File: config.mk
export PLATFORM = ihp-sg13g2
export DESIGN_NAME = matrix_scan
export DESIGN_NICKNAME = d
export VERILOG_FILES = /design/src/rtl/matrix_scan.sv
export SDC_FILE = /design/constraint.sdc
export NUM_CORES = 1
export LEC_CHECK = 0
export ABC_AREA = 1
export BUFFER_PORTS_ARGS = -buffer_cell sg13g2_buf_2
export CAP_MARGIN = 30
export CORE_MARGIN = 25
export CORE_UTILIZATION = 60
export CTS_CLUSTER_SIZE = 7
export DETAILED_ROUTE_END_ITERATION = 7
export PLACE_DENSITY_LB_ADDON = 0.12
export SLEW_MARGIN = 15
export SYNTH_ARGS = -nofsm -noshare
export SYNTH_HDL_FRONTEND = slang
export SYNTH_SLANG_ARGS = --single-unit
File: constraint.sdc
create_clock -name clk -period 1.95 [get_ports clk]
set_clock_uncertainty 0.2 [all_clocks]
set_input_delay 0.39 -clock clk [delete_from_list [all_inputs] [get_ports clk]]
set_output_delay 0.39 -clock clk [all_outputs]
set_load 0.01 [all_outputs]
File: src/rtl/matrix_scan.sv
// Row-multiplexed red/green LED matrix scanner: latches note rows into a 16x10 frame buffer
// while a song plays, scans it with per-row blanking, then holds the picture for a few frames.
module matrix_scan #(
  parameter int SCAN_DIV    = 1000,
  parameter int GUARD       = 4,
  parameter int HOLD_FRAMES = 8
) (
  input  logic        clk,
  input  logic        rst,
  input  logic [9:0]  note_R,
  input  logic [9:0]  note_G,
  input  logic [3:0]  offset,
  input  logic        finish,
  output logic [15:0] row_en,
  output logic [9:0]  col_R,
  output logic [9:0]  col_G,
  output logic        frame_done,
  output logic        busy,
  output logic [1:0]  dbg_state
);

  localparam logic [1:0]  S_IDLE  = 2'd0;
  localparam logic [1:0]  S_RUN   = 2'd1;
  localparam logic [1:0]  S_DRAIN = 2'd2;
  localparam logic [15:0] DIV_MAX = 16'(SCAN_DIV - 1);
  localparam logic [15:0] GUARD_W = 16'(GUARD);
  localparam logic [7:0]  HOLD_LAST = 8'(HOLD_FRAMES - 1);

  logic [1:0]  r_state;
  logic [15:0] r_div_cnt;
  logic [3:0]  r_row_idx;
  logic [7:0]  r_drain_cnt;
  logic [3:0]  r_offset_q;
  logic        r_finish_q;
  logic [9:0]  r_buf_r [16];
  logic [9:0]  r_buf_g [16];
  logic [9:0]  r_lat_r;
  logic [9:0]  r_lat_g;
  logic [15:0] r_row_en;
  logic [9:0]  r_col_r;
  logic [9:0]  r_col_g;
  logic        r_frame_done;
  logic        r_busy;

  logic w_change;
  logic w_fin_rise;
  logic w_row_end;
  logic w_frame_end;
  logic w_write;
  logic w_drain_done;

  assign w_change     = (offset != r_offset_q);
  assign w_fin_rise   = finish & ~r_finish_q;
  assign w_row_end    = (r_div_cnt == DIV_MAX);
  assign w_frame_end  = w_row_end && (r_row_idx == 4'hF) && (r_state != S_IDLE);
  // A song may only start once finish has dropped; DRAIN never accepts writes.
  assign w_write      = w_change && (((r_state == S_IDLE) && !finish) || (r_state == S_RUN));
  assign w_drain_done = (r_state == S_DRAIN) && w_frame_end && (r_drain_cnt == HOLD_LAST);

  always_ff @(posedge clk or negedge rst) begin
    if (!rst) begin
      r_state     <= S_IDLE;
      r_drain_cnt <= 8'd0;
      r_offset_q  <= 4'd0;
      r_finish_q  <= 1'b0;
    end else begin
      r_offset_q <= offset;
      r_finish_q <= finish;
      case (r_state)
        S_IDLE: if (w_write) r_state <= S_RUN;
        S_RUN: begin
          if (w_fin_rise) begin
            r_state     <= S_DRAIN;
            r_drain_cnt <= 8'd0;
          end
        end
        S_DRAIN: begin
          if (w_drain_done) r_state <= S_IDLE;
          else if (w_frame_end) r_drain_cnt <= r_drain_cnt + 8'd1;
        end
        default: r_state <= S_IDLE;
      endcase
    end
  end

  // Counters sit at zero while idle so the first RUN cycle always starts a fresh frame.
  always_ff @(posedge clk or negedge rst) begin
    if (!rst) begin
      r_div_cnt <= 16'd0;
      r_row_idx <= 4'd0;
    end else if ((r_state == S_IDLE) || w_drain_done) begin
      r_div_cnt <= 16'd0;
      r_row_idx <= 4'd0;
    end else if (w_row_end) begin
      r_div_cnt <= 16'd0;
      r_row_idx <= r_row_idx + 4'd1;
    end else begin
      r_div_cnt <= r_div_cnt + 16'd1;
    end
  end

  always_ff @(posedge clk or negedge rst) begin
    if (!rst) begin
      for (int i = 0; i < 16; i++) begin
        r_buf_r[i] <= 10'd0;
        r_buf_g[i] <= 10'd0;
      end
    end else if (w_drain_done) begin
      for (int i = 0; i < 16; i++) begin
        r_buf_r[i] <= 10'd0;
        r_buf_g[i] <= 10'd0;
      end
    end else if (w_write) begin
      r_buf_r[offset] <= note_R;
      r_buf_g[offset] <= note_G;
    end
  end

  // Row data is captured once per row, so a write never tears the row currently shown.
  always_ff @(posedge clk or negedge rst) begin
    if (!rst) begin
      r_lat_r <= 10'd0;
      r_lat_g <= 10'd0;
    end else if (r_div_cnt == 16'd0) begin
      r_lat_r <= r_buf_r[r_row_idx];
      r_lat_g <= r_buf_g[r_row_idx];
    end
  end

  always_ff @(posedge clk or negedge rst) begin
    if (!rst) begin
      r_row_en     <= 16'd0;
      r_col_r      <= 10'h3FF;
      r_col_g      <= 10'h3FF;
      r_frame_done <= 1'b0;
      r_busy       <= 1'b0;
    end else begin
      r_frame_done <= w_frame_end;
      r_busy       <= (r_state != S_IDLE);
      if ((r_state == S_IDLE) || (r_div_cnt < GUARD_W)) begin
        r_row_en <= 16'd0;
        r_col_r  <= 10'h3FF;
        r_col_g  <= 10'h3FF;
      end else begin
        r_row_en <= 16'd1 << r_row_idx;
        r_col_r  <= ~r_lat_r;
        r_col_g  <= ~r_lat_g;
      end
    end
  end

  assign row_en     = r_row_en;
  assign col_R      = r_col_r;
  assign col_G      = r_col_g;
  assign frame_done = r_frame_done;
  assign busy       = r_busy;
  assign dbg_state  = r_state;

endmodule

==> impl_metrics.env, run 1 <==
export IMPL_dieWidth_um=287.0
export IMPL_max_slew_margin_pct=87.62
export IMPL_drt_initial_drc_count=981
export IMPL_syn_num_nets=1995
export IMPL_vias_per_cell=6.762
export IMPL_r2r_end="r_buf_g[134]$_DFFE_PN0P_"
export IMPL_cp_common_cell="buf_1"
export IMPL_cellLeakagePower_nw=1271
export IMPL_final_common_cell="nand2_1"
export IMPL_synth_distinct_cells=30
export IMPL_hold_depth=3
export IMPL_cts_buffer_depth=3
export IMPL_failed_checks="fanout limit"
export IMPL_synth_area_leader_cell="dfrbpq_1"
export IMPL_fin_crit_sh_pct=96.40
export IMPL_cpMaxStageDelayCell="dlygate4sd3_1"
export IMPL_r2r_start="r_div_cnt[14]$_DFF_PN0_"
export IMPL_ys_flop_type="dfrbpq_1"
export IMPL_area_growth_synth_to_final_pct=18.94
export IMPL_grt_pass1_wl_um=113500
export IMPL_cp_data_required_time_ns=2.01
export IMPL_peakVddDrop_uv=23060
export IMPL_io_pin_count=67
export IMPL_cts_htree_levels=4
export IMPL_power_mw=29.98
export IMPL_dp_cells=2228
export IMPL_yosys_area_top_type_share_pct=60.04
export IMPL_routed_wl_um=74890
export IMPL_synth_area_leaders="dfrbpq_1, nand2_1, o21ai_1, nand3_1, a22oi_1"
export IMPL_metal2Wirelength_um=36660
export IMPL_first_pass_iters=5
export IMPL_dr_wl_metal4_um=3595
export IMPL_syn_mean_instance_area_um2=17.13
export IMPL_nNetsFinal=2357
export IMPL_max_freq_mhz=532.0
export IMPL_r2r_cells=12
export IMPL_status="finished, violations left"
export IMPL_gp_congestion=0.5003
export IMPL_pwr_share_seq_pct=58.1
export IMPL_period_needed_ns=1.880
export IMPL_hold_class="input port to flop"
export IMPL_crit_path_end_kind="flop"
export IMPL_grt_pass1_vias=15840
export IMPL_cts_tree="built"
export IMPL_holdPathEnd="r_buf_r[86]$_DFFE_PN0P_"
export IMPL_grt_setup_unrepaired="true"
export IMPL_rows=62
export IMPL_cp_top_family="buffers and inverters"
export IMPL_worst_pin_slew_ns=0.3105
export IMPL_drive_gt1_share_pct=14.32
export IMPL_tap_cell_count=0
export IMPL_holdCritStartpoint="note_R[6]"
export IMPL_drv_fanout=1
export IMPL_p_per_area_nw_per_um2=747.8
export IMPL_clk_latency_ns=0.39
export IMPL_drc=0
export IMPL_synth_cells=1968
export IMPL_path_clk_slew_ns=0.02
export IMPL_p_switching_mw=6.102
export IMPL_numCtsBuffers=76
export IMPL_antenna_found_initial=0
export IMPL_yosysSeqAreaShare_pct=60.04
export IMPL_vias=15780
export IMPL_worstSetupPathType="input port to flop"
export IMPL_crit_path_max_fanout=8
export IMPL_internal_power_mw=23.87
export IMPL_ys_warn_count=1
export IMPL_setup_viol=0
export IMPL_diodes=0
export IMPL_clkPwrFrac_pct=29.0
export IMPL_critPathBufInv=4
export IMPL_slowest_delay_ns=0.36
export IMPL_p_comb_share_pct=13.0
export IMPL_r2r_setup_slack_ns=0.12
export IMPL_synth_seq_cells=413
export IMPL_start_util_pct=60.89
export IMPL_dp_hpwl_um=54730
export IMPL_cts_sinks=413
export IMPL_die_area_um2=82370
export IMPL_die_h_um=287.0
export IMPL_crit_path_start_kind="input port"
export IMPL_grt_max_degree=17
export IMPL_root_buffer="buf_8"
export IMPL_grt_ovfl_total=0
export IMPL_mostFrequentLayoutCells="nand2_1, dfrbpq_1, o21ai_1, buf_1, buf_2"
export IMPL_wl_metal3_um=34520
export IMPL_arrival_ns=1.94
export IMPL_wl_per_cell_um=32.10
export IMPL_switching_share_pct=20.36
export IMPL_final_hold_violation_count=0
export IMPL_slew_violations=0
export IMPL_startpoint="offset[1]"
export IMPL_core_region_area_um2=55350
export IMPL_cp_cell_sequence="dlygate4sd3_1, buf_2, xor2_1, nor3_1, nor2_2, buf_1, and2_1, nor2_1, buf_1, nand2_1, o21ai_1"
export IMPL_netlist_area_um2=33700
export IMPL_drtAntennaViolNets=0
export IMPL_grt_util_all_layers_pct=11.77
export IMPL_finalNonFillerCells=2333
export IMPL_cap_violations=0
export IMPL_port_buffers=66
==> state kept, by name, indices dropped and copies added, names as in the netlist <==
signal and flops:
frame_done 1, dbg_state 2, r_lat_g 10, busy 1, r_finish_q 1, r_lat_r 10, r_row_idx 4, r_buf_r 160
col_G 10, r_drain_cnt 8, r_div_cnt 16, r_buf_g 160, col_R 10, r_offset_q 4, row_en 16
==> power groups by stage <==
stage          registers [mW]  logic (mW)  clock network, mW
2_1_floorplan            17.1        2.63                  0
3_3_place_gp             17.4        3.62                  0
3_5_place_dp             17.4        3.78                  0
4_1_cts                  17.4        3.83               8.69
5_1_grt                  17.6        4.38               8.99
6_report                 17.4        3.88               8.69
==> synthesized netlist by cell type (all sizes together), types with 3 or more instances <==
master / n
a21oi: 68
a221oi: 4
a22oi: 96
and2: 25
buf: 150
dfrbpq: 413
inv: 84
nand2: 480
nand3: 116
nand3b: 3
nand4: 11
nor2: 99
nor2b: 34
nor3: 40
nor4: 4
o21ai: 333
==> what timing repair did <==
item,4_1_cts,5_1_grt
hold buffers,3,0
setup buffers,0,21
hold endpoints to repair,3,0
resized for setup,0,23
endpoints found under the setup margin,0,293
==> per-stage QoR <==
step	setup TNS (ns)	cell area [um^2]	utilization [%]	hold WS, ns	setup slack [ns]
2_1_floorplan	0	33700	-	0.05617	0.3904
3_3_place_gp	0	36130	65.28	0.06517	0.06569
3_5_place_dp	0	36130	65.28	0.06592	0.05279
4_1_cts	0	39830	71.97	0.004020	0.03079
5_1_grt	-0.4877	40090	72.43	0.008041	-0.04588
6_report	0	40090	72.43	0.02448	0.07023
==> kinds of logic (layout without fill, tap and decap cells) <==
kind of cell    count (synthesis)  in the layout  synth area share (%)
simple gates                  815            815                 19.37
compound gates                502            502                 14.10
flops                         413            413                 60.04
buf+inv                       234            599                 6.326
xor+xnor                        4              4                0.1723
==> final cells by class <==
class | count | area, um^2
repair buffers | 434 | 4364
multi-input cells | 1321 | 11370
inverters | 84 | 468.1
fillers | 2369 | 15260
flip-flops and latches | 413 | 20230
clock buffers | 81 | 3652
==> per-layer routing <==
layer / vias up / GRT usage [%] / part of all wire [%]
Metal1: 7691 / - / -
Metal2: 7495 / 28.27 / 49
Metal3: 577 / 19.53 / 46
Metal4: 12 / 0.08383 / 4.8
Metal5: - / 0.01263 / 0.14
==> worst min-delay path, stage by stage <==
cell     delay, ns
buf_2         0.06
nand2_2       0.05
o21ai_1       0.07
==> worst max-delay path by stage <==
stage	to	cells past startpoint
2_1_floorplan	r_buf_r[120]$_DFFE_PN0P_	10
3_3_place_gp	r_buf_r[143]$_DFFE_PN0P_	12
3_5_place_dp	r_buf_r[93]$_DFFE_PN0P_	11
4_1_cts	r_buf_g[142]$_DFFE_PN0P_	13
5_1_grt	r_buf_r[108]$_DFFE_PN0P_	14
6_report	r_buf_g[79]$_DFFE_PN0P_	11
Power figures use the tool's default switching activity.
==> run 2: changes to the inputs <==
--- a/config.mk
+++ b/config.mk
@@ -9,7 +9,7 @@
 export BUFFER_PORTS_ARGS = -buffer_cell sg13g2_buf_2
 export CAP_MARGIN = 30
 export CORE_MARGIN = 25
-export CORE_UTILIZATION = 60
+export CORE_UTILIZATION = 50
 export CTS_CLUSTER_SIZE = 7
 export DETAILED_ROUTE_END_ITERATION = 7
 export PLACE_DENSITY_LB_ADDON = 0.12
==> constraint.sdc (replaced) <==
create_clock -name clk -period 2.18 [get_ports clk]
set_clock_uncertainty 0.2 [all_clocks]
set_input_delay 0.436 -clock clk [delete_from_list [all_inputs] [get_ports clk]]
set_output_delay 0.436 -clock clk [all_outputs]
set_load 0.01 [all_outputs]
==> run 2 against run 1 <==
The run still ends with fanout limit unresolved. Combinational power is 16% lower. Utilization down 13 points. Final area down 2.2%. Clock-buffer cell count unchanged. Sequential share of layout area rose by 1.2 points. Critical endpoint is now r_buf_g[118]$_DFFE_PN0P_. Largest power group unchanged.
==> impl_metrics.env, run 2 (synthesized netlist as in run 1, its figures left out) <==
export IMPL_cts_buffer_depth=3
export IMPL_fin_area_um2=39190
export IMPL_die_h_um=309.6
export IMPL_drive_gt1_share_pct=12.22
export IMPL_grt_max_degree=17
export IMPL_dpl_cell_area_um2=35380
export IMPL_routed_wl_um=74120
export IMPL_die_area_um2=95870
export IMPL_max_freq_mhz=480.5
export IMPL_drtAntennaViolNets=0
export IMPL_first_pass_iters=4
export IMPL_final_common_cell="nand2_1"
export IMPL_worst_pin_slew_ns=0.3412
export IMPL_crit_path_end_kind="flop"
export IMPL_rows=68
export IMPL_cp_data_required_time_ns=2.25
export IMPL_dp_hpwl_um=55100
export IMPL_finalSetupTns_ns=0
export IMPL_cellLeakagePower_nw=1970
export IMPL_vias=15260
export IMPL_dieWidth_um=309.6
export IMPL_cap_violations=0
export IMPL_wl_per_cell_um=32.35
export IMPL_p_per_area_nw_per_um2=679.1
export IMPL_grt_pass1_wl_um=114100
export IMPL_drv_fanout=1
export IMPL_cts_tree="built"
export IMPL_cp_cell_sequence="dlygate4sd3_1, buf_2, xnor2_1, nand2_1, nor3_1, nor2_2, buf_1, and2_1, nor2_1, buf_1, nand2_1, o21ai_1"
export IMPL_final_hold_violation_count=0
export IMPL_peakVddDrop_uv=7762
export IMPL_highest_layer="Metal5"
export IMPL_drc=0
export IMPL_crit_path_max_fanout=8
export IMPL_cts_sinks=413
export IMPL_dr_wl_metal4_um=1892
export IMPL_cts_htree_levels=4
export IMPL_status="finished, violations left"
export IMPL_grt_ovfl_total=0
export IMPL_numCtsBuffers=76
export IMPL_drt_initial_drc_count=895
export IMPL_grt_util_all_layers_pct=9.984
export IMPL_worstSetupPathType="input port to flop"
export IMPL_slew_violations=0
export IMPL_arrival_ns=2.15
export IMPL_wl_metal3_um=35730
export IMPL_nNetsFinal=2315
export IMPL_critPathBufInv=4
export IMPL_worst_slack_ns=0.09866
export IMPL_failed_checks="fanout limit"
export IMPL_antenna_found_initial=0
export IMPL_root_buffer="buf_8"
export IMPL_r2r_setup_slack_ns=0.18
export IMPL_grt_setup_unrepaired="false"
export IMPL_cpMaxStageDelayCell="dlygate4sd3_1"
export IMPL_period_needed_ns=2.081
export IMPL_fin_crit_sh_pct=95.47
export IMPL_max_slew_margin_pct=86.39
export IMPL_fillers=3457
export IMPL_hold_class="flop to flop"
export IMPL_setup_viol=0
export IMPL_vias_per_cell=6.660
export IMPL_io_pin_count=67
export IMPL_tap_cell_count=0
export IMPL_start_util_pct=50.68
export IMPL_path_clk_slew_ns=0.02
export IMPL_diodes=0
export IMPL_clk_latency_ns=0.41
export IMPL_metal2Wirelength_um=36480
export IMPL_slowest_delay_ns=0.34
export IMPL_placement_setup_worst_slack_ns=0.03963
export IMPL_cp_top_family="buffers and inverters"
export IMPL_port_buffers=66
export IMPL_area_growth_synth_to_final_pct=16.28
export IMPL_mostFrequentLayoutCells="nand2_1, dfrbpq_1, o21ai_1, buf_1, buf_2"
export IMPL_top_regs="r_buf_g (160), r_buf_r (160)"
export IMPL_core_region_area_um2=66500
export IMPL_gp_congestion=0.4718
export IMPL_grt_pass1_vias=15850
export IMPL_crit_path_start_kind="input port"
run 2: changes by cell type in the layout (fill, tap and decap cells not counted), sizes merged:
cell,change
buf,-45
dlygate4sd3,+3
run 2: report_power, final:
part           total, mW  switching (mW)  internal (mW)
combinational       3.26            1.84           1.42
sequential          15.6            1.04           14.5
clock               7.80            2.45           5.36
total               26.6            5.32           21.3
run 2: area by class of cell:
class	count	area, um^2	area share, %
repair buffers	392	3498	8.926
clock buffers	81	3652	9.320
flip-flops and latches	413	20230	51.63
multi-input cells	1321	11340	28.93
inverters	84	468.1	1.195
run 2: per-layer routing:
layer | GRT usage [%] | up-vias
Metal5 | 0 | -
Metal4 | 0 | 4
Metal3 | 17.38 | 324
Metal2 | 23.05 | 7334
Metal1 | - | 7597
run 2: per-stage QoR:
| step | hold slack (ns) | util (%) | cells | power (mW) |
|---|---|---|---|---|
| finish | 0.06868 | 58.93 | 2291 | 26.61 |
| global route | 0.04585 | 58.93 | 2291 | 27.60 |
| CTS | 0.001895 | 58.82 | 2286 | 26.60 |
| detailed placement | 0.06217 | 53.21 | 2200 | 18.81 |
| global placement | 0.06228 | 53.21 | 2200 | 18.65 |
| floorplan | 0.05617 | - | 1968 | 17.62 |
run 2: worst paths after layout:
kind | startpoint | cells past startpoint | to
max | offset[0] | 12 | r_buf_g[118]$_DFFE_PN0P_
min | r_lat_r[5]$_DFFE_PN0P_ | 2 | col_R[5]$_DFF_PN1_
max reg2reg | r_row_idx[0]$_DFFE_PN0P_ | 12 | r_buf_r[129]$_DFFE_PN0P_
min reg2reg | r_lat_r[5]$_DFFE_PN0P_ | 2 | col_R[5]$_DFF_PN1_
max in group asynchronous | rst | 4 | r_buf_g[128]$_DFFE_PN0P_
min in group asynchronous | rst | 2 | r_buf_r[47]$_DFFE_PN0P_
run 2: timing repair:
action                                  in CTS  in global routing
hold endpoints to repair                     5                  1
gates resized for setup                      0                  2
setup buffers                                0                  4
hold buffers                                 5                  1
endpoints found under the setup margin       0                126
run 2: tightest hold or removal path: cells and delay by family, from the launching register on:
| family | cells | cell delay [ns] |
|---|---|---|
| DFF | 1 | 0.16 |
| and+or+nand+nor | 1 | 0.03 |
| buffers and inverters | 1 | 0.04 |
==> run 3: changes to the inputs <==
--- a/config.mk
+++ b/config.mk
@@ -5,11 +5,10 @@
 export SDC_FILE = /design/constraint.sdc
 export NUM_CORES = 1
 export LEC_CHECK = 0
-export ABC_AREA = 1
 export BUFFER_PORTS_ARGS = -buffer_cell sg13g2_buf_2
 export CAP_MARGIN = 30
 export CORE_MARGIN = 25
-export CORE_UTILIZATION = 50
+export CORE_UTILIZATION = 31
 export CTS_CLUSTER_SIZE = 7
 export DETAILED_ROUTE_END_ITERATION = 7
 export PLACE_DENSITY_LB_ADDON = 0.12
==> constraint.sdc (replaced) <==
create_clock -name clk -period 1.7 [get_ports clk]
set_clock_uncertainty 0.2 [all_clocks]
set_input_delay 0.34 -clock clk [delete_from_list [all_inputs] [get_ports clk]]
set_output_delay 0.34 -clock clk [all_outputs]
set_load 0.01 [all_outputs]
==> run 3 against run 2 <==
Highest routed layer is now Metal4. Synthesized cell count is 15% lower. Area after synthesis is 15% higher. Global-route usage is 3.4 points lower. The flow still finishes with violations (fanout limit).
==> impl_metrics.env, run 3 <==
export IMPL_failed_checks="fanout limit"
export IMPL_yosys_top_cells_count="dfrbpq_1, and2_1, mux2_1, mux4_1, buf_1"
export IMPL_cts_htree_levels=4
export IMPL_clk_latency_ns=0.33
export IMPL_grt_util_all_layers_pct=6.552
export IMPL_slew_violations=0
export IMPL_start_util_pct=31.26
export IMPL_synth_seq_cells=413
export IMPL_dr_wl_metal4_um=531
export IMPL_tap_cell_count=0
export IMPL_setup_viol=0
export IMPL_yosysSeqAreaShare_pct=52.11
export IMPL_cts_buffer_depth=3
export IMPL_grt_ovfl_total=0
export IMPL_io_pin_count=67
export IMPL_gp_congestion=0.4692
export IMPL_die_area_um2=163100
export IMPL_wl_metal3_um=37890
export IMPL_grt_setup_unrepaired="true"
export IMPL_wl_per_cell_um=40.70
export IMPL_dp_cells=1927
export IMPL_netlist_area_um2=38820
export IMPL_mostFrequentLayoutCells="dfrbpq_1, and2_1, mux2_1, buf_1, buf_2"
export IMPL_drtAntennaViolNets=0
export IMPL_period_needed_ns=1.653
export IMPL_ys_warn_count=1
export IMPL_rows=93
export IMPL_max_slew_margin_pct=87.22
export IMPL_hold_class="flop to flop"
export IMPL_routed_wl_um=82210
export IMPL_path_clk_slew_ns=0.02
export IMPL_core_region_area_um2=124200
export IMPL_worst_pin_slew_ns=0.3204
export IMPL_worstSetupPathType="flop to flop"
export IMPL_crit_path_max_fanout=4
export IMPL_final_util_pct=36.45
export IMPL_cellLeakagePower_nw=5299
export IMPL_port_buffers=66
export IMPL_cts_tree="built"
export IMPL_syn_num_nets=1690
export IMPL_synth_distinct_cells=34
export IMPL_cp_data_required_time_ns=1.70
export IMPL_drt_initial_drc_count=544
export IMPL_grt_max_degree=17
export IMPL_crit_path_start_kind="flop"
export IMPL_synth_area_leader_cell="dfrbpq_1"
export IMPL_yosys_area_top_type_share_pct=52.11
export IMPL_diodes=0
export IMPL_peakVddDrop_uv=14470
export IMPL_vias_per_cell=6.601
export IMPL_first_pass_iters=4
export IMPL_cap_violations=0
export IMPL_grt_pass1_vias=14960
export IMPL_drv_fanout=1
export IMPL_root_buffer="buf_16"
export IMPL_ys_flop_type="dfrbpq_1"
export IMPL_max_freq_mhz=604.8
export IMPL_finalNonFillerCells=2020
export IMPL_synth_area_leaders="dfrbpq_1, mux2_1, mux4_1, and2_1, buf_16"
export IMPL_metal2Wirelength_um=43800
export IMPL_p_per_area_nw_per_um2=825.6
export IMPL_vias=13340
export IMPL_die_h_um=403.9
export IMPL_power_mw=37.37
export IMPL_final_hold_violation_count=0
export IMPL_numCtsBuffers=76
export IMPL_status="finished, violations left"
export IMPL_drive_gt1_share_pct=19.31
export IMPL_crit_path_end_kind="flop"
export IMPL_dieWidth_um=403.9
export IMPL_antenna_found_initial=0
export IMPL_nNetsFinal=2044
export IMPL_cts_sinks=413
export IMPL_synth_most_common_cell="dfrbpq_1"
export IMPL_dp_hpwl_um=61160
export IMPL_fin_crit_sh_pct=97.25
export IMPL_final_common_cell="dfrbpq_1"
export IMPL_arrival_ns=1.66
export IMPL_top_regs="r_buf_g (160), r_buf_r (160)"
export IMPL_synth_cells=1663
export IMPL_drc=0
export IMPL_syn_mean_instance_area_um2=23.34
export IMPL_area_growth_synth_to_final_pct=16.59
export IMPL_grt_pass1_wl_um=121500
run 3: metrics by stage:
| stage | hold slack (ns) | setup slack [ns] | setup TNS, ns | area, um^2 |
|---|---|---|---|---|
| after CTS | 0.02527 | 0.002766 | 0 | 45020 |
| final | 0.06527 | 0.04667 | 0 | 45260 |
| after global routing | 0.01281 | -0.02302 | -0.1748 | 45260 |
| after detailed placement | 0.06043 | -0.1135 | -11.73 | 41250 |
| after global placement | 0.06083 | -0.1106 | -13.53 | 41230 |
| after floorplan | 0.05409 | 0.1358 | 0 | 38820 |
run 3: what timing repair did:
item / in CTS / in global routing
gates resized for setup: 2 / 28
setup buffers: 1 / 6
setup endpoints to repair: 15 / 201
hold endpoints to repair: 5 / 0
pin swaps: 1 / 7
hold buffers: 5 / 0
run 3: worst paths after layout:
kind                                         startpoint                    endpoint  slack [ns]  cells past startpoint
worst max register to register  r_div_cnt[15]$_DFF_PN0_  r_drain_cnt[4]$_DFFE_PN0P_        0.05                      8
min in group asynchronous                           rst          col_G[3]$_DFF_PN1_        0.14                      1
worst min-delay path             r_lat_g[7]$_DFFE_PN0P_          col_G[7]$_DFF_PN1_        0.07                      1
worst min register to register   r_lat_g[7]$_DFFE_PN0P_          col_G[7]$_DFF_PN1_        0.07                      1
worst max-delay path            r_div_cnt[15]$_DFF_PN0_  r_drain_cnt[4]$_DFFE_PN0P_        0.05                      8
max in group asynchronous                           rst    dbg_state[0]$_DFFE_PN0P_        0.44                      5
run 3: cell type report:
type                            count  area, um^2
Clock buffer                       81        3674
Fill cell                        7589       78930
Inverter                           27       147.0
Multi-Input combinational cell   1033       15360
Sequential cell                   413       20240
Timing Repair Buffer              466        5842
run 3: kinds of logic after synthesis:
group / share of synthesized area [%]
flip-flops: 52.11
buffers and inverters: 8.445
AO/OA/AOI/OAI: 0.8318
AND/OR/NAND/NOR: 13.09
XOR/XNOR: 0.8973
multiplexers: 24.62
run 3: worst max-delay path, cell delays in order, from the launching register on:
cell and delay, ns:
dfrbpq_2 0.19, nor4_2 0.21, buf_1 0.13, nand4_1 0.18, buf_2 0.17, nor4_2 0.20
buf_2 0.13, a21oi_1 0.06, a21oi_1 0.07
run 3: layer usage:
| layer | GRT usage (%) | part of all wire, % | vias to the layer above |
|---|---|---|---|
| Metal1 | - | - | 6870 |
| Metal5 | 0 | 0 | - |
| Metal3 | 11.02 | 46 | 84 |
| Metal4 | 0.03797 | 0.65 | 0 |
| Metal2 | 15.56 | 53 | 6381 |
run 3: where the power goes:
| group | total (mW) | switching (mW) | internal (mW) |
|---|---|---|---|
| registers | 20.1 | 1.42 | 18.7 |
| logic | 7.09 | 2.33 | 4.76 |
| clock network | 10.2 | 3.27 | 6.91 |
| total | 37.4 | 7.02 | 30.3 |
